This design was run with modified .lib files in place of the original ASAP7 PDK's. Gate delays, capacitances and power were changed (see the excerpt below), so these are not the results of the original ASAP7. The PDK's .lef, .gds and wire RC files are unchanged.

`src/rtl/uart_tx_feeder_if.sv`:
```
// uart_tx_feeder_if: host write port plus transmitter launch handshake
interface uart_tx_feeder_if #(parameter int ADDR_W = 4);
  logic              wr_en;
  logic [7:0]        wr_data;
  logic              flush;
  logic              clr_ovf;
  logic              busy;
  logic              transmit;
  logic [7:0]        TX_DATA;
  logic              full;
  logic              empty;
  logic [ADDR_W:0]   count;
  logic              overflow;
  modport master (
    output wr_en, wr_data, flush, clr_ovf, busy,
    input  transmit, TX_DATA, full, empty, count, overflow
  );
  modport slave (
    input  wr_en, wr_data, flush, clr_ovf, busy,
    output transmit, TX_DATA, full, empty, count, overflow
  );
endinterface

```
`src/rtl/uart_tx_feeder.sv`:
```
// uart_tx_feeder: byte FIFO that launches one byte at a time into a UART transmitter
module uart_tx_feeder #(
  parameter int DEPTH  = 16,
  parameter int ADDR_W = 4
) (
  input  logic             CLK,
  input  logic             RST,
  uart_tx_feeder_if.slave  bus
);
  typedef enum logic [1:0] {IDLE, REQ, WAIT} state_t;
  state_t            r_state, w_next;
  logic [7:0]        r_mem [DEPTH];
  logic [ADDR_W-1:0] r_rd_ptr, r_wr_ptr;
  logic [ADDR_W:0]   r_count, w_count;
  logic              r_full, r_empty, r_ovf;
  logic [7:0]        r_tx_data;
  logic              w_wr, w_rd;
  // a write is judged against the pre-cycle full flag; flush overrides both write and pop
  assign w_wr    = bus.wr_en && !r_full && !bus.flush;
  assign w_rd    = r_state == IDLE && !r_empty && !bus.flush;
  assign w_count = bus.flush ? '0 : r_count + (ADDR_W+1)'(w_wr) - (ADDR_W+1)'(w_rd);
  assign bus.TX_DATA  = r_tx_data;
  assign bus.full     = r_full;
  assign bus.empty    = r_empty;
  assign bus.count    = r_count;
  assign bus.overflow = r_ovf;
  // launch state register
  always_ff @(posedge CLK or negedge RST)
    if (!RST) r_state <= IDLE;
    else      r_state <= w_next;
  // busy high in REQ is acceptance; busy low in WAIT ends the frame
  always_comb
    w_next = r_state == IDLE ? (w_rd ? REQ : IDLE) :
             r_state == REQ  ? (bus.busy ? WAIT : REQ) :
                               (bus.busy ? WAIT : IDLE);
  // launch request is purely a function of state so reset drops it at once
  always_comb
    bus.transmit = r_state == REQ;
  // storage array, contents need no reset
  always_ff @(posedge CLK)
    if (w_wr) r_mem[r_wr_ptr] <= bus.wr_data;
  // pointers, occupancy flags, sticky overflow and the launched byte
  always_ff @(posedge CLK or negedge RST)
    if (!RST) begin
      r_rd_ptr  <= '0;
      r_wr_ptr  <= '0;
      r_count   <= '0;
      r_full    <= 1'b0;
      r_empty   <= 1'b1;
      r_ovf     <= 1'b0;
      r_tx_data <= '0;
    end else begin
      r_rd_ptr  <= bus.flush ? '0 : w_rd ? r_rd_ptr + ADDR_W'(1) : r_rd_ptr;
      r_wr_ptr  <= bus.flush ? '0 : w_wr ? r_wr_ptr + ADDR_W'(1) : r_wr_ptr;
      r_count   <= w_count;
      r_full    <= w_count == (ADDR_W+1)'(DEPTH);
      r_empty   <= w_count == '0;
      r_ovf     <= (bus.wr_en && r_full) || (r_ovf && !bus.clr_ovf);
      r_tx_data <= w_rd ? r_mem[r_rd_ptr] : r_tx_data;
    end
endmodule
```
`src/flat_wrapper.sv`:
```
// flat-port wrapper written by rule: the top's interface ports become plain ports
module uart_tx_feeder_flat 
#(
  parameter int DEPTH  = 16,
  parameter int ADDR_W = 4
)
  (CLK, RST, bus_wr_en, bus_wr_data, bus_flush, bus_clr_ovf, bus_busy, bus_transmit, bus_TX_DATA, bus_full, bus_empty, bus_count, bus_overflow);
  uart_tx_feeder_if #(.ADDR_W(ADDR_W)) bus_i ();
  input  logic CLK;
  input  logic RST;
  input wire logic [$bits(bus_i.wr_en)-1:0] bus_wr_en;
  input wire logic [$bits(bus_i.wr_data)-1:0] bus_wr_data;
  input wire logic [$bits(bus_i.flush)-1:0] bus_flush;
  input wire logic [$bits(bus_i.clr_ovf)-1:0] bus_clr_ovf;
  input wire logic [$bits(bus_i.busy)-1:0] bus_busy;
  output wire logic [$bits(bus_i.transmit)-1:0] bus_transmit;
  output wire logic [$bits(bus_i.TX_DATA)-1:0] bus_TX_DATA;
  output wire logic [$bits(bus_i.full)-1:0] bus_full;
  output wire logic [$bits(bus_i.empty)-1:0] bus_empty;
  output wire logic [$bits(bus_i.count)-1:0] bus_count;
  output wire logic [$bits(bus_i.overflow)-1:0] bus_overflow;
  assign bus_i.wr_en = bus_wr_en;
  assign bus_i.wr_data = bus_wr_data;
  assign bus_i.flush = bus_flush;
  assign bus_i.clr_ovf = bus_clr_ovf;
  assign bus_i.busy = bus_busy;
  assign bus_transmit = bus_i.transmit;
  assign bus_TX_DATA = bus_i.TX_DATA;
  assign bus_full = bus_i.full;
  assign bus_empty = bus_i.empty;
  assign bus_count = bus_i.count;
  assign bus_overflow = bus_i.overflow;
  uart_tx_feeder #(.DEPTH(DEPTH), .ADDR_W(ADDR_W)) u_core (.CLK(CLK), .RST(RST), .bus(bus_i));
endmodule
```
`config.mk`:
```
export PLATFORM = asap7
export DESIGN_NAME = uart_tx_feeder_flat
export DESIGN_NICKNAME = d
export VERILOG_FILES = /design/src/rtl/uart_tx_feeder_if.sv /design/src/rtl/uart_tx_feeder.sv /design/src/flat_wrapper.sv
export SDC_FILE = /design/constraint.sdc
export NUM_CORES = 1
export LEC_CHECK = 0
export BUFFER_PORTS_ARGS = -buffer_cell BUFx2_ASAP7_75t_R
export CAP_MARGIN = 20
export CELL_PAD_IN_SITES_DETAIL_PLACEMENT = 0
export CELL_PAD_IN_SITES_GLOBAL_PLACEMENT = 1
export CORE_MARGIN = 1.5
export CORE_UTILIZATION = 29
export CORNER = WC
export DETAILED_ROUTE_END_ITERATION = 7
export PLACE_DENSITY_LB_ADDON = 0.1
export SLEW_MARGIN = 0
export SYNTH_ARGS = -nofsm -noshare
export SYNTH_HDL_FRONTEND = slang
export SYNTH_SLANG_ARGS = --single-unit
export WC_NLDM_LIB_FILES = /design/modified/asap7sc7p5t_AO_RVT_SS_nldm_211120.lib /design/modified/asap7sc7p5t_INVBUF_RVT_SS_nldm_220122.lib /design/modified/asap7sc7p5t_OA_RVT_SS_nldm_211120.lib /design/modified/asap7sc7p5t_SIMPLE_RVT_SS_nldm_211120.lib /design/modified/asap7sc7p5t_SEQ_RVT_SS_nldm_220123.lib
```
`constraint.sdc`:
```
# times in ps, capacitances in fF
create_clock -name CLK -period 507 [get_ports CLK]
set_input_delay 50.7 -clock CLK [delete_from_list [all_inputs] [get_ports CLK]]
set_output_delay 50.7 -clock CLK [all_outputs]
set_load 10 [all_outputs]
```
`asap7_excerpts/config.mk`:
```
# Excerpt of asap7/config.mk
# The design's config.mk overrides what is set with ?=.
export DONT_USE_CELLS          = *x1p*_ASAP7* *xp*_ASAP7*
export DONT_USE_CELLS          += SDF* ICG*
export IO_PLACER_H             ?= M4
export IO_PLACER_V             ?= M5
export MIN_ROUTING_LAYER       ?= M2
export MIN_CLK_ROUTING_LAYER   ?= M4
export MAX_ROUTING_LAYER       ?= M7
```
`asap7_excerpts/tech.lef`:
```
# Excerpt of asap7/lef/asap7_tech_1x_201209.lef
LAYER M2
  TYPE ROUTING ;
  DIRECTION HORIZONTAL ;
  WIDTH 0.018 ;
  PITCH 0.045 0.036 ;
END M2
LAYER M3
  TYPE ROUTING ;
  DIRECTION VERTICAL ;
  PITCH 0.036 ;
  WIDTH 0.018 ;
END M3
LAYER M4
  TYPE ROUTING ;
  DIRECTION HORIZONTAL ;
  PITCH 0.048 ;
  WIDTH 0.024 ;
END M4
LAYER M5
  TYPE ROUTING ;
  DIRECTION VERTICAL ;
  PITCH 0.048 ;
  WIDTH 0.024 ;
END M5
LAYER M6
  TYPE ROUTING ;
  DIRECTION HORIZONTAL ;
  PITCH 0.064 ;
  WIDTH 0.032 ;
END M6
LAYER M7
  TYPE ROUTING ;
  DIRECTION VERTICAL ;
  PITCH 0.064 ;
  WIDTH 0.032 ;
  TYPE ROUTING ;
  DIRECTION VERTICAL ;
END M7
# Excerpt of asap7/lef/asap7sc7p5t_28_R_1x_220121a.lef
SITE asap7sc7p5t
  CLASS CORE ;
  SIZE 0.054 BY 0.270 ;
END asap7sc7p5t
```
`asap7_excerpts/setRC.tcl`:
```
# Excerpt of asap7/setRC.tcl
# kohm/um and fF/um, for estimates until the routed wires are extracted.
set_layer_rc -layer M2 -resistance 4.62311E-02 -capacitance 1.84542E-01
set_layer_rc -layer M3 -resistance 3.63251E-02 -capacitance 1.53955E-01
set_layer_rc -layer M4 -resistance 2.03083E-02 -capacitance 1.89434E-01
set_layer_rc -layer M5 -resistance 1.93005E-02 -capacitance 1.71593E-01
set_layer_rc -layer M6 -resistance 1.18619E-02 -capacitance 1.76146E-01
set_layer_rc -layer M7 -resistance 1.25311E-02 -capacitance 1.47030E-01
set_wire_rc -signal -resistance 3.23151E-02 -capacitance 1.73323E-01
set_wire_rc -clock -resistance 5.13971E-02 -capacitance 1.44549E-01
```
`asap7_excerpts/modified/cells.lib`:
```
/* modified .lib (not the original values) */
/* An excerpt, not the whole library; the values are the modified ones that the flow read. It holds,
   for a selection of cell families, the type with the most instances after synthesis of the first
   run. It also covers part of the worst setup path after layout of the first run. Some of that
   path's arcs have their delay table, with only the index points near the path's slews and loads.
   Where several tables fit an arc's edges, the slowest sets its delay; tables that set no delay on
   this path are left out. The other tables are samples, cut to their first index points. Units and
   nominal conditions, the same in each file, are given once. Everything else is left out. */
/* /design/modified/asap7sc7p5t_AO_RVT_SS_nldm_211120.lib (modified) */
library (asap7sc7p5t_AO_RVT_SS_nldm_211120) {
  delay_model : table_lookup;
  capacitive_load_unit (1,ff);
  leakage_power_unit : "1pW";
  time_unit : "1ps";
  voltage_unit : "1V";
  nom_voltage : 0.63;
  lu_table_template (delay_template_7x7_x1) {
    variable_1 : input_net_transition;
    variable_2 : total_output_net_capacitance;
  }
  power_lut_template (power_template_7x7_x1) {
    variable_1 : input_transition_time;
    variable_2 : total_output_net_capacitance;
  }
  cell (AO21x1_ASAP7_75t_R) {
    area : 0.08748;
    leakage_power () {
      value : 829.696;
    }
    pin (Y) {
      direction : output;
      function : "(A1 * A2) + (B)";
      max_capacitance : 46.08;
      timing () {
        related_pin : "A1";
        timing_sense : positive_unate;
        timing_type : combinational;
        cell_rise (delay_template_7x7_x1) {
          index_1 ("5, 10, 20");
          index_2 ("0.72, 1.44");
          values ( \
            "14.4729, 17.5527", \
            "15.2136, 18.2951", \
            "16.646, 19.7075" \
          );
        }
      }
      internal_power () {
        related_pin : "B";
        when : "(!A1 * !A2)";
        rise_power (power_template_7x7_x1) {
          index_1 ("5, 10, 20");
          index_2 ("0.72, 1.44");
          values ( \
            "0.0503661, 0.0520184", \
            "0.0489072, 0.0506234", \
            "0.0462248, 0.0477432" \
          );
        }
      }
    }
    pin (A1) {
      direction : input;
      capacitance : 0.622552;
    }
    pin (A2) {
      direction : input;
      capacitance : 0.639185;
    }
    pin (B) {
      direction : input;
      capacitance : 0.640261;
    }
  }
}
/* /design/modified/asap7sc7p5t_INVBUF_RVT_SS_nldm_220122.lib (modified) */
library (asap7sc7p5t_INVBUF_RVT_SS_nldm_211120) {
  lu_table_template (delay_template_7x7_x1) {
    variable_1 : input_net_transition;
    variable_2 : total_output_net_capacitance;
  }
  cell (BUFx2_ASAP7_75t_R) {
    area : 0.0729;
    leakage_power () {
      value : 810.937;
    }
    pin (Y) {
      direction : output;
      function : "A";
      max_capacitance : 92.16;
      timing () {
        related_pin : "A";
        timing_sense : positive_unate;
        timing_type : combinational;
        cell_rise (delay_template_7x7_x1) {
          index_1 ("5, 10");
          index_2 ("1.44, 2.88, 5.76");
          values ( \
            "15.3765, 18.714, 24.8002", \
            "16.5716, 19.9241, 25.9477" \
          );
        }
      }
    }
    pin (A) {
      direction : input;
      capacitance : 0.66858;
    }
  }
  cell (INVx1_ASAP7_75t_R) {
    area : 0.04374;
    leakage_power () {
      value : 530.369;
    }
    pin (Y) {
      direction : output;
      function : "!A";
      max_capacitance : 46.08;
      timing () {
        related_pin : "A";
        timing_sense : negative_unate;
        timing_type : combinational;
        cell_rise (delay_template_7x7_x1) {
          index_1 ("5, 10, 20");
          index_2 ("0.72, 1.44");
          values ( \
            "10.4328, 15.3545", \
            "12.2908, 17.2464", \
            "15.9705, 21.0302" \
          );
        }
      }
    }
    pin (A) {
      direction : input;
      capacitance : 0.804485;
    }
  }
}
/* /design/modified/asap7sc7p5t_OA_RVT_SS_nldm_211120.lib (modified) */
library (asap7sc7p5t_OA_RVT_SS_nldm_211120) {
  lu_table_template (delay_template_7x7_x1) {
    variable_1 : input_net_transition;
    variable_2 : total_output_net_capacitance;
  }
  cell (OA21x2_ASAP7_75t_R) {
    area : 0.10206;
    leakage_power () {
      value : 2146.28;
    }
    pin (Y) {
      direction : output;
      function : "(A1 * B) + (A2 * B)";
      max_capacitance : 92.16;
      timing () {
        related_pin : "A1";
        timing_sense : positive_unate;
        timing_type : combinational;
        cell_rise (delay_template_7x7_x1) {
          index_1 ("5, 10, 20");
          index_2 ("1.44, 2.88");
          values ( \
            "21.4401, 25.5596", \
            "22.5272, 26.6524", \
            "24.9783, 29.0839" \
          );
        }
      }
    }
    pin (A1) {
      direction : input;
      capacitance : 0.605346;
    }
    pin (A2) {
      direction : input;
      capacitance : 0.64065;
    }
    pin (B) {
      direction : input;
      capacitance : 0.627297;
    }
  }
}
/* /design/modified/asap7sc7p5t_SIMPLE_RVT_SS_nldm_211120.lib (modified) */
library (asap7sc7p5t_SIMPLE_RVT_SS_nldm_211120) {
  lu_table_template (delay_template_7x7_x1) {
    variable_1 : input_net_transition;
    variable_2 : total_output_net_capacitance;
  }
  power_lut_template (power_template_7x7_x1) {
    variable_1 : input_transition_time;
    variable_2 : total_output_net_capacitance;
  }
  cell (AND2x2_ASAP7_75t_R) {
    area : 0.08748;
    leakage_power () {
      value : 1490.58;
    }
    pin (Y) {
      direction : output;
      function : "(A * B)";
      max_capacitance : 92.16;
    }
    pin (A) {
      direction : input;
      capacitance : 0.563845;
    }
    pin (B) {
      direction : input;
      capacitance : 0.617889;
    }
  }
  cell (AND4x1_ASAP7_75t_R) {
    area : 0.10206;
    pin (Y) {
      direction : output;
      function : "(A * B * C * D)";
      max_capacitance : 46.08;
      timing () {
        related_pin : "C";
        timing_sense : positive_unate;
        timing_type : combinational;
        cell_rise (delay_template_7x7_x1) {
          index_1 ("10, 20, 40");
          index_2 ("0.72, 1.44, 2.88");
          values ( \
            "31.1499, 35.79, 43.5961", \
            "32.62, 37.2506, 45.0468", \
            "35.3979, 40.0015, 47.7669" \
          );
        }
      }
    }
    pin (A) {
      direction : input;
      capacitance : 0.696857;
    }
    pin (B) {
      direction : input;
      capacitance : 0.643786;
    }
    pin (C) {
      direction : input;
      capacitance : 0.639209;
    }
    pin (D) {
      direction : input;
      capacitance : 0.663366;
    }
  }
  cell (FAx1_ASAP7_75t_R) {
    area : 0.20412;
    leakage_power () {
      value : 1666.96;
    }
    pin (CON) {
      direction : output;
      function : "(!A * !B) + (!A * !CI) + (!B * !CI)";
      max_capacitance : 46.08;
      timing () {
        related_pin : "CI";
        timing_sense : negative_unate;
        timing_type : combinational;
        when : "(!A * B)";
        cell_rise (delay_template_7x7_x1) {
          index_1 ("10, 20");
          index_2 ("1.44, 2.88");
          values ( \
            "38.4384, 56.8158", \
            "41.1212, 59.5909" \
          );
        }
      }
    }
    pin (SN) {
      direction : output;
      function : "(A * B * !CI) + (A * !B * CI) + (!A * B * CI) + (!A * !B * !CI)";
      max_capacitance : 46.08;
    }
    pin (A) {
      direction : input;
      capacitance : 1.78231;
    }
    pin (B) {
      direction : input;
      capacitance : 1.95016;
    }
    pin (CI) {
      direction : input;
      capacitance : 1.47987;
    }
  }
  cell (NAND2x1_ASAP7_75t_R) {
    area : 0.08748;
    leakage_power () {
      value : 448.756;
    }
    pin (Y) {
      direction : output;
      function : "(!A) + (!B)";
      max_capacitance : 46.08;
      internal_power () {
        related_pin : "B";
        rise_power (power_template_7x7_x1) {
          index_1 ("5, 10");
          index_2 ("0.72, 1.44, 2.88");
          values ( \
            "0.086707, 0.0894191, 0.091392", \
            "0.083146, 0.0865418, 0.0888938" \
          );
        }
      }
    }
    pin (A) {
      direction : input;
      capacitance : 1.05438;
    }
    pin (B) {
      direction : input;
      capacitance : 1.05387;
    }
  }
  cell (NAND2x2_ASAP7_75t_R) {
    area : 0.1458;
    pin (Y) {
      direction : output;
      function : "(!A) + (!B)";
      max_capacitance : 92.16;
      timing () {
        related_pin : "B";
        timing_sense : negative_unate;
        timing_type : combinational;
        cell_rise (delay_template_7x7_x1) {
          index_1 ("40, 80");
          index_2 ("5.76, 11.52");
          values ( \
            "31.193, 45.8752", \
            "41.7486, 57.7293" \
          );
        }
      }
    }
    pin (A) {
      direction : input;
      capacitance : 2.04199;
    }
    pin (B) {
      direction : input;
      capacitance : 2.17848;
    }
  }
  cell (NOR2x1_ASAP7_75t_R) {
    area : 0.08748;
    leakage_power () {
      value : 1014.4;
    }
    pin (Y) {
      direction : output;
      function : "(!A * !B)";
      max_capacitance : 46.08;
      timing () {
        related_pin : "B";
        timing_sense : negative_unate;
        timing_type : combinational;
        cell_fall (delay_template_7x7_x1) {
          index_1 ("40, 80");
          index_2 ("1.44, 2.88");
          values ( \
            "26.8338, 35.2869", \
            "36.6295, 48.2298" \
          );
        }
      }
    }
    pin (A) {
      direction : input;
      capacitance : 1.12825;
    }
    pin (B) {
      direction : input;
      capacitance : 1.14678;
    }
  }
  cell (OR2x2_ASAP7_75t_R) {
    area : 0.08748;
    leakage_power () {
      value : 1162.41;
    }
    pin (Y) {
      direction : output;
      function : "(A) + (B)";
      max_capacitance : 92.16;
      timing () {
        related_pin : "B";
        timing_sense : positive_unate;
        timing_type : combinational;
        cell_fall (delay_template_7x7_x1) {
          index_1 ("10, 20, 40");
          index_2 ("1.44, 2.88");
          values ( \
            "29.4968, 33.7788", \
            "31.8118, 36.1039", \
            "36.9297, 41.1879" \
          );
        }
      }
    }
    pin (A) {
      direction : input;
      capacitance : 0.605484;
    }
    pin (B) {
      direction : input;
      capacitance : 0.623131;
    }
  }
  cell (TIEHIx1_ASAP7_75t_R) {
    area : 0.04374;
    leakage_power () {
      value : 0.598116;
    }
    pin (H) {
      direction : output;
      function : "1";
    }
  }
  cell (XNOR2x1_ASAP7_75t_R) {
    area : 0.17496;
    pin (Y) {
      direction : output;
      function : "(A * B) + (!A * !B)";
      max_capacitance : 46.08;
      timing () {
        related_pin : "B";
        timing_sense : positive_unate;
        timing_type : combinational;
        when : "A";
        cell_fall (delay_template_7x7_x1) {
          index_1 ("5, 10, 20, 40");
          index_2 ("0.72, 1.44");
          values ( \
            "18.6908, 21.4343", \
            "19.9931, 22.7353", \
            "22.6365, 25.3816", \
            "27.5033, 30.2229" \
          );
        }
      }
    }
    pin (A) {
      direction : input;
      capacitance : 1.35131;
    }
    pin (B) {
      direction : input;
      capacitance : 1.35986;
    }
  }
  cell (XNOR2x2_ASAP7_75t_R) {
    area : 0.16038;
    leakage_power () {
      value : 1672.78;
    }
    pin (Y) {
      direction : output;
      function : "(A * B) + (!A * !B)";
      max_capacitance : 92.16;
    }
    pin (A) {
      direction : input;
      capacitance : 0.875125;
    }
    pin (B) {
      direction : input;
      capacitance : 0.833027;
    }
  }
}
/* /design/modified/asap7sc7p5t_SEQ_RVT_SS_nldm_220123.lib (modified) */
library (asap7sc7p5t_SEQ_RVT_SS_nldm_220123) {
  lu_table_template (delay_template_7x7) {
    variable_1 : input_net_transition;
    variable_2 : total_output_net_capacitance;
  }
  power_lut_template (passive_power_template_7x1) {
    variable_1 : input_transition_time;
  }
  cell (DFFASRHQNx1_ASAP7_75t_R) {
    area : 0.37908;
    pin (QN) {
      direction : output;
      function : "IQN";
      max_capacitance : 46.08;
      timing () {
        related_pin : "CLK";
        timing_sense : non_unate;
        timing_type : rising_edge;
        cell_fall (delay_template_7x7) {
          index_1 ("10, 20");
          index_2 ("2.88, 5.76");
          values ( \
            "74.025, 88.4002", \
            "76.6031, 90.9846" \
          );
        }
      }
    }
    pin (CLK) {
      direction : input;
      capacitance : 0.47738;
    }
    pin (D) {
      direction : input;
      capacitance : 0.580592;
    }
    pin (RESETN) {
      direction : input;
      capacitance : 0.774428;
    }
    pin (SETN) {
      direction : input;
      capacitance : 1.12905;
    }
    ff (IQN,IQNN) {
      clear : "!SETN";
      clocked_on : "CLK";
      next_state : "!D";
      preset : "!RESETN";
    }
  }
  cell (DFFHQNx1_ASAP7_75t_R) {
    area : 0.2916;
    leakage_power () {
      value : 1763.01;
    }
    pin (QN) {
      direction : output;
      function : "IQN";
      max_capacitance : 46.08;
    }
    pin (CLK) {
      direction : input;
      capacitance : 0.491302;
      internal_power () {
        when : "(!D * !QN)";
        fall_power (passive_power_template_7x1) {
          index_1 ("5, 10");
          values ( \
            "0.297859, 0.296471" \
          );
        }
      }
    }
    pin (D) {
      direction : input;
      capacitance : 0.577199;
    }
    ff (IQN,IQNN) {
      clocked_on : "CLK";
      next_state : "!D";
    }
  }
}
```
Results with the modified .lib:
# Cells and area after synthesis of the first run, for the excerpt's cell types
synth_cell_usage:
  columns: ["lib_cell", "n", "total_area_um2"]
  rows:
  - ["DFFHQNx1", 128, 37.325]
  - ["NAND2x1", 105, 9.185]
  - ["AO21x1", 90, 7.873]
  - ["INVx1", 76, 3.324]
  - ["OA21x2", 73, 7.450]
  - ["NOR2x1", 71, 6.211]
  - ["BUFx2", 29, 2.114]
  - ["DFFASRHQNx1", 26, 9.856]
  - ["AND2x2", 25, 2.187]
  - ["OR2x2", 15, 1.312]
  - ["XNOR2x2", 5, 0.802]
  - ["AND4x1", 3, 0.306]
  - ["FAx1", 1, 0.204]
  - ["XNOR2x1", 1, 0.175]
  - ["NAND2x2", 1, 0.146]
  - ["TIEHIx1", 1, 0.044]
  - ["other types (20)", 152, 17.948]
  - ["all cells", 802, 106.463]

# Worst setup path after layout of the first run, arc by arc
# With extracted wires. A load is pins plus wire; the timer also models wire resistance, so a delay can differ from the table's value at that load.
layout_launch:
  path_type: "register to register"
  launch_clock_arrival_ps: 84.7
layout_path_arcs:
  columns: ["lib_cell", "arc", "edge_in_out", "input_wire_delay_ps", "input_slew_ps", "fanout", "load_cap_fF", "arc_delay_ps", "t_out_ps"]
  rows:
  - ["DFFASRHQNx1", "CLK->QN", "rise->fall", 0.0, 14.6, 2, 3.82, 79.6, 164.3]
  - ["NAND2x2", "B->Y", "fall->rise", 0.8, 50.1, 8, 7.17, 37.0, 202.0]
  - ["NOR2x1", "B->Y", "rise->fall", 0.8, 51.4, 3, 2.83, 38.5, 241.2]
  - ["AND2x2", "A->Y", "fall->fall", 0.3, 46.0, 1, 1.64, 31.8, 273.3]
  - ["FAx1", "CI->CON", "fall->rise", 0.1, 12.1, 3, 2.49, 52.3, 325.8]
  - ["AND4x1", "A->Y", "rise->rise", 0.1, 103.3, 1, 0.97, 45.8, 371.7]
  - ["INVx1", "A->Y", "rise->fall", 0.1, 19.9, 1, 0.74, 14.1, 385.9]
  - ["AND2x2", "A->Y", "fall->fall", 0.1, 13.5, 1, 1.56, 23.4, 409.3]
  - ["XNOR2x1", "B->Y", "fall->fall", 0.2, 11.4, 1, 0.69, 20.2, 429.7]
  - ["OR2x2", "B->Y", "fall->fall", 0.0, 13.2, 2, 1.63, 30.7, 460.5]
  - ["INVx1", "A->Y", "fall->rise", 0.1, 15.4, 2, 1.35, 18.7, 479.3]
  - ["AND4x1", "C->Y", "rise->rise", 0.1, 25.4, 1, 0.84, 34.1, 513.5]
layout_capture:
  t_arrival_ps: 513.5
  required_ps: 570.5
  path_slack_ps: 56.9

Results with the modified .lib:
==> impl_results.md, run 1 <==
- Core area: 361 um2
- Clock Power Share: 23.9%
- Setup violators final: 0
- Antenna diodes: 0
- Syn-to-layout area delta: 7.50%
- Fin Setup TNS: 0 ps
- Combinational share of power: 40.3%
- Internal: 427 uW
- Routability cong.: 0.547
- DP Wirelength: 1680 um
- H-tree levels: 4
- Total gr overflow: 0
- Setup Buffers After CTS: 0
- CTS root buf: BUFx4
- Largest net degree at the start of global routing: 87
- CTS tree: built
- DR iter-0 viols: 156
- Hold Path Class: input port to flip-flop
- Gr usage total: 6.32%
- R2R Path Start: u_core.bus.full
- Switching Share: 47.7%
- Routed Antenna Nets: 0
- Hold WS: 6.47 ps
- Router iterations before antenna repair: 3
- Worst vdd ir: 2.16 mV
- WL final: 2490 um
- Width of the die: 22.2 um
- Crit share post-route: 88.8%
- Share of layout cells above drive strength 1: 31.8%
- CP max FO: 8
- Hold Crit Start: bus_clr_ovf
- Reg power frac: 35.7%
- Final Power: 819 uW
- Worst Setup Start Kind: flip-flop
- Hold Fails Final Rpt: 0
- Clk buf depth: 2
- Worst-skew pair later-pin latency: 85 ps
- Leakage: 0.838 uW
- Slew @ Worst Pin: 219 ps
- Mean Syn Cell Area: 0.133 um2
- Die ar.: 491 um2
- Via/cell ratio: 7.02
- DRC: 0
- Number of I/O pins: 31
- PortBufs: 30
- M2 WL: 1110 um
- Sinks on the clock net: 154
- Fin nets: 850
- Required @ worst endpoint: 570 ps
- Total number of vias: 6926
- M3 routed WL: 1230 um
- Slew HR: 31.6%
- Ys Warns: 1
- Status: completed
- Mapped Area: 106 um2
- Crit path capture type: flip-flop
- Global-route wire length before repair: 3750 um
- Final Critical Period: 450 ps
- Die extent in y: 22.2 um
- Inserted Clock Buffers: 17
- Maxcap violations: 0
- Clock skew: 6.97 ps
- Routed wire per std cell: 2.52 um
- Via count of the first global-routing pass: 6329
- Kind of critical path: flip-flop to flip-flop
- Clock transition at the registers of the reported paths: 15 ps
- Register area share after synthesis: 44.3%
- M4 wire length: 101 um
- Starting Density: 29.5%
- Unrepaired setup endpoints after global routing: no
- Fmax: 2220 MHz
- Core Rows: 70
- Crit path arrival time: 514 ps
- Crit. Startpoint: u_core.bus.full
- Synthesized instance count: 802
- Net switching power of the design: 391 uW
- Cell variety after synth: 36
- Fin. max-slew vios: 0
- PD cells: 7150 nW/um2
- FF+latch count, synth: 154
==> path summary, 6_finish.rpt <==
kind                       slack [ps]  cells after the start             endpoint
min reg2reg                        69                      2   u_core.r_mem[4][2]
max                                57                     11      u_core.bus.full
max in group asynchronous         440                      2     u_core.bus.empty
min in group asynchronous           7                      2   u_core.r_wr_ptr[3]
min                                 6                      4  u_core.bus.overflow
max reg2reg                        57                     11      u_core.bus.full
==> layout by cell type, fill, tap and decap left out, types with 2 or more instances in the layout <==
cell         synthesis  routed
NOR2x2               6       6
OR2x2               15      15
AND2x2              25      25
INVx1               76      76
OR4x2                3       3
XOR2x2               4       4
AND3x1               8       8
INVx3                2       7
BUFx10               0      17
OR5x1                9       9
TIEHIx1              1      26
AO21x1              90      90
AND4x1               3       3
OR3x1                9       9
NOR2x1              71      71
BUFx2               29      46
OR4x1               12      12
DFFASRHQNx1         26      26
DFFHQNx1           128     128
XNOR2x2              5       5
BUFx6f               6       2
BUFx8                1       4
AOI211x1             8       8
OA21x2              73      73
OA211x2             57      57
NAND2x1            105     105
OAI21x1              2       2
==> registers in the layout, indices dropped and copies added, names as in the netlist <==
signal,flops
u_core.bus.TX_DATA,8
u_core.bus.empty,1
u_core.r_mem,128
u_core.r_wr_ptr,4
u_core.bus.overflow,1
u_core.r_state,2
u_core.r_rd_ptr,4
u_core.bus.full,1
u_core.bus.count,5
==> layer usage <==
layer	share of wire (%)	global-route usage, %	vias up
M3	49	12.9	234
M1	-	-	2695
M2	45	14.7	3946
M4	4.1	1.47	51
M5	2.1	1.56	0
M6	0	0	0
M7	0	0	-
==> repair_timing <==
item / in CTS / in global routing
resized for setup: 0 / 0
hold buffers: 4 / 0
hold endpoints to repair: 28 / 0
==> critical path, stage by stage (launching register included) <==
cell	delay (ps)
DFFASRHQNx1	80
NAND2x2	37
NOR2x1	38
AND2x2	32
FAx1	52
AND4x1	46
INVx1	14
AND2x2	23
XNOR2x1	20
OR2x2	31
INVx1	19
AND4x1	34
==> through the flow <==
stage	area (um2)	instances	worst slack [ps]	utilization, %
final	114	986	56.9	31.7
after global routing	114	986	39.1	31.7
after CTS	114	986	55.8	31.7
after detailed placement	109	952	50.4	30.2
after global placement	109	952	52.6	30.2
after floorplan	108	827	68.4	-
==> synthesized netlist by cell type, drive strengths merged <==
library cell  number  area share, %
DFFHQN           128             35
NAND2            106            8.8
AO21              90            7.4
INV               79            3.3
NOR2              77            6.7
OA21              73            7.0
BUF               57            5.2
OA211             57            6.2
DFFASRHQN         26            9.3
AND2              25            2.1
OR2               15            1.2
OR4               15            1.5
OR3                9           0.74
OR5                9           0.99
AND3               8           0.66
AOI211             8            1.3
XNOR2              6           0.92
AND4               4           0.40
XOR2               4           0.60
OAI21              2           0.22
AO22               1           0.12
AOI21              1           0.11
FA                 1           0.19
TIEHI              1          0.041
==> layout make-up <==
| class | instances | area [um2] |
|---|---|---|
| Sequential cell | 154 | 47.2 |
| Tie cell | 26 | 1.14 |
| Clock buffer | 25 | 4.56 |
| Inverter | 79 | 3.54 |
| Timing Repair Buffer | 46 | 3.47 |
| Clock inverter | 5 | 0.350 |
| Tap cell | 140 | 4.08 |
| Multi-Input combinational cell | 511 | 50.1 |
| Fill cell | 1668 | 247 |
==> power by group through the flow <==
| stage | registers [uW] | clock network [uW] | logic, uW |
|---|---|---|---|
| 2_1_floorplan | 293 | 0 | 283 |
| 3_3_place_gp | 297 | 0 | 333 |
| 3_5_place_dp | 297 | 0 | 333 |
| 4_1_cts | 293 | 201 | 335 |
| 5_1_grt | 297 | 210 | 350 |
| 6_report | 293 | 196 | 330 |
==> kinds of logic (layout without fill, tap and decap cells) <==
| logic type | after synthesis | after routing | synth area share [%] |
|---|---|---|---|
| AOI/OAI and AO/OA | 232 | 232 | 22.4 |
| xor gates and xnor gates | 10 | 10 | 1.52 |
| adders and majority gates | 1 | 1 | 0.192 |
| buffers and inverters | 136 | 155 | 8.56 |
| DFF | 154 | 154 | 44.3 |
| other | 1 | 26 | 0.0411 |
| and+or+nand+nor | 268 | 268 | 23.0 |
(Power assumes the default switching activity.)
==> run 2, diff against run 1 <==
--- a/config.mk
+++ b/config.mk
@@ -10,7 +10,7 @@
 export CELL_PAD_IN_SITES_DETAIL_PLACEMENT = 0
 export CELL_PAD_IN_SITES_GLOBAL_PLACEMENT = 1
 export CORE_MARGIN = 1.5
-export CORE_UTILIZATION = 29
+export CORE_UTILIZATION = 35
 export CORNER = WC
 export DETAILED_ROUTE_END_ITERATION = 7
 export PLACE_DENSITY_LB_ADDON = 0.1
Results with the modified .lib:
==> impl_results.md, run 2 (synthesized netlist as in run 1, its figures left out) <==
- Router iterations before antenna repair: 3
- Clock skew: 7.14 ps
- Slew @ Worst Pin: 221 ps
- Largest reg by FF count: u_core.r_mem
- Width of the die: 20.4 um
- Cell area after layout: 115 um2
- Core area: 300 um2
- Total number of vias: 6957
- PortBufs: 30
- DP Wirelength: 1590 um
- CTS root buf: BUFx4
- Gr usage total: 7.02%
- DRC: 0
- Global-route wire length before repair: 3570 um
- Fin Setup TNS: 0 ps
- Fmax: 2190 MHz
- DR iter-0 viols: 120
- Die ar.: 418 um2
- Sinks on the clock net: 154
- Required @ worst endpoint: 570 ps
- Via count of the first global-routing pass: 6240
- Inserted Clock Buffers: 17
- Setup Buffers After CTS: 0
- CTS tree: built
- Cts repair resizes: 0
- Antenna diodes: 0
- Starting Density: 35.4%
- DP Area: 109 um2
- M2 WL: 1090 um
- Clk buf depth: 2
- Kind of critical path: flip-flop to flip-flop
- M3 routed WL: 1130 um
- Clock transition at the registers of the reported paths: 17 ps
- Number of I/O pins: 31
- Unrepaired setup endpoints after global routing: no
- Non-Filler Instances: 979
- Worst Setup Start Kind: flip-flop
- Hold Path Class: input port to flip-flop
- M4 wire length: 119 um
- CP max FO: 8
- Via/cell ratio: 7.11
- Routed Antenna Nets: 0
- Setup violators final: 0
- Total gr overflow: 0
- Crit path capture type: flip-flop
- H-tree levels: 4
- Crit path arrival time: 521 ps
- Worst-skew pair later-pin latency: 85 ps
- Commonest non-fill, non-tap cell in the layout: DFFHQNx1
- Maxcap violations: 0
- Fin. max-slew vios: 0
- Largest net degree at the start of global routing: 87
- Status: completed
- Hold depth: 4
- Routed wire per std cell: 2.43 um
- Core Rows: 64
- Most frequent cells in the layout: 128 x DFFHQNx1, 105 x NAND2x1, 90 x AO21x1, 76 x INVx1, 73 x OA21x2
- Final Critical Period: 457 ps
- Routability cong.: 0.544
- Placed Instances: 942
- Cells on worst reg2reg path: 11
- Slew HR: 31.1%
- Die extent in y: 20.4 um
- Share of layout cells above drive strength 1: 32.2%
- Leakage: 0.847 uW
- Crit share post-route: 90.2%
- Fin util: 38.2%
- WL final: 2380 um
- Syn-to-layout area delta: 7.85%
- Largest register FFs: 128
- PD cells: 7300 nW/um2
- Fin nets: 853
- Hold Fails Final Rpt: 0
- Worst vdd ir: 2.70 mV
-- run 2: changes by cell type in the layout (fill, tap and decap cells not counted), moves of 2 or more --
cell    delta
BUFx2      +3
BUFx24     +2
BUFx8      -3
INVx5      +3
-- run 2: path summary, 6_finish.rpt --
check                                      endpoint               start  slack (ps)
worst min register to register   u_core.r_mem[4][0]  u_core.r_mem[4][0]          69
worst max register to register      u_core.bus.full     u_core.bus.full          50
worst max-delay path                u_core.bus.full     u_core.bus.full          50
worst min-delay path            u_core.bus.overflow         bus_clr_ovf           7
max in group asynchronous          u_core.bus.empty                 RST         439
min in group asynchronous        u_core.r_rd_ptr[1]                 RST           7
-- run 2: routing by layer --
| layer | GRT usage (%) | share of wire [%] | vias up |
|---|---|---|---|
| M6 | 0 | 0 | 0 |
| M5 | 1.54 | 1.7 | 0 |
| M7 | 0 | 0 | - |
| M2 | 17.4 | 46 | 3965 |
| M3 | 13.7 | 47 | 252 |
| M4 | 1.57 | 5.0 | 37 |
| M1 | - | - | 2703 |
-- run 2: where the power goes --
part	leakage, uW	total, uW	switching, uW	internal [uW]
Combinational	0.533	330	227	103
Clock	0.0509	216	131	85.1
Sequential	0.262	292	44.3	248
-- run 2: worst max-delay path, cell delays in order, from the launching register on --
cell and delay (ps):
DFFASRHQNx1 77, NAND2x2 37, NOR2x1 39, AND2x2 32, FAx1 57, AND4x1 46
INVx1 14, AND2x2 23, XNOR2x1 21, OR2x2 31, INVx1 20, AND4x1 36
-- run 2: per-stage QoR --
| step | hold WS, ps | setup WS [ps] | power (uW) |
|---|---|---|---|
| global placement | 68.1 | 49.1 | 625 |
| floorplan | 20.7 | 68.4 | 576 |
| finish | 6.97 | 49.9 | 838 |
| detailed placement | 68.7 | 41.5 | 626 |
| global route | 3.44 | 39.6 | 870 |
| CTS | 1.41 | 53.2 | 844 |
-- run 2: cell type report --
class                      count  area (um2)
clock buffer                  23        4.71
clock inverter                 9       0.758
fill                        1478         186
inverter                      79        3.54
multi-input combinational    511        50.1
sequential                   154        47.2
tap                          128        3.73
tie                           26        1.14
timing repair buffer          49        3.63
-- run 2: timing repair --
item | CTS | global route
hold endpoints to repair | 28 | 1
hold buffers | 4 | 1
endpoints found under the setup margin | 0 | 0
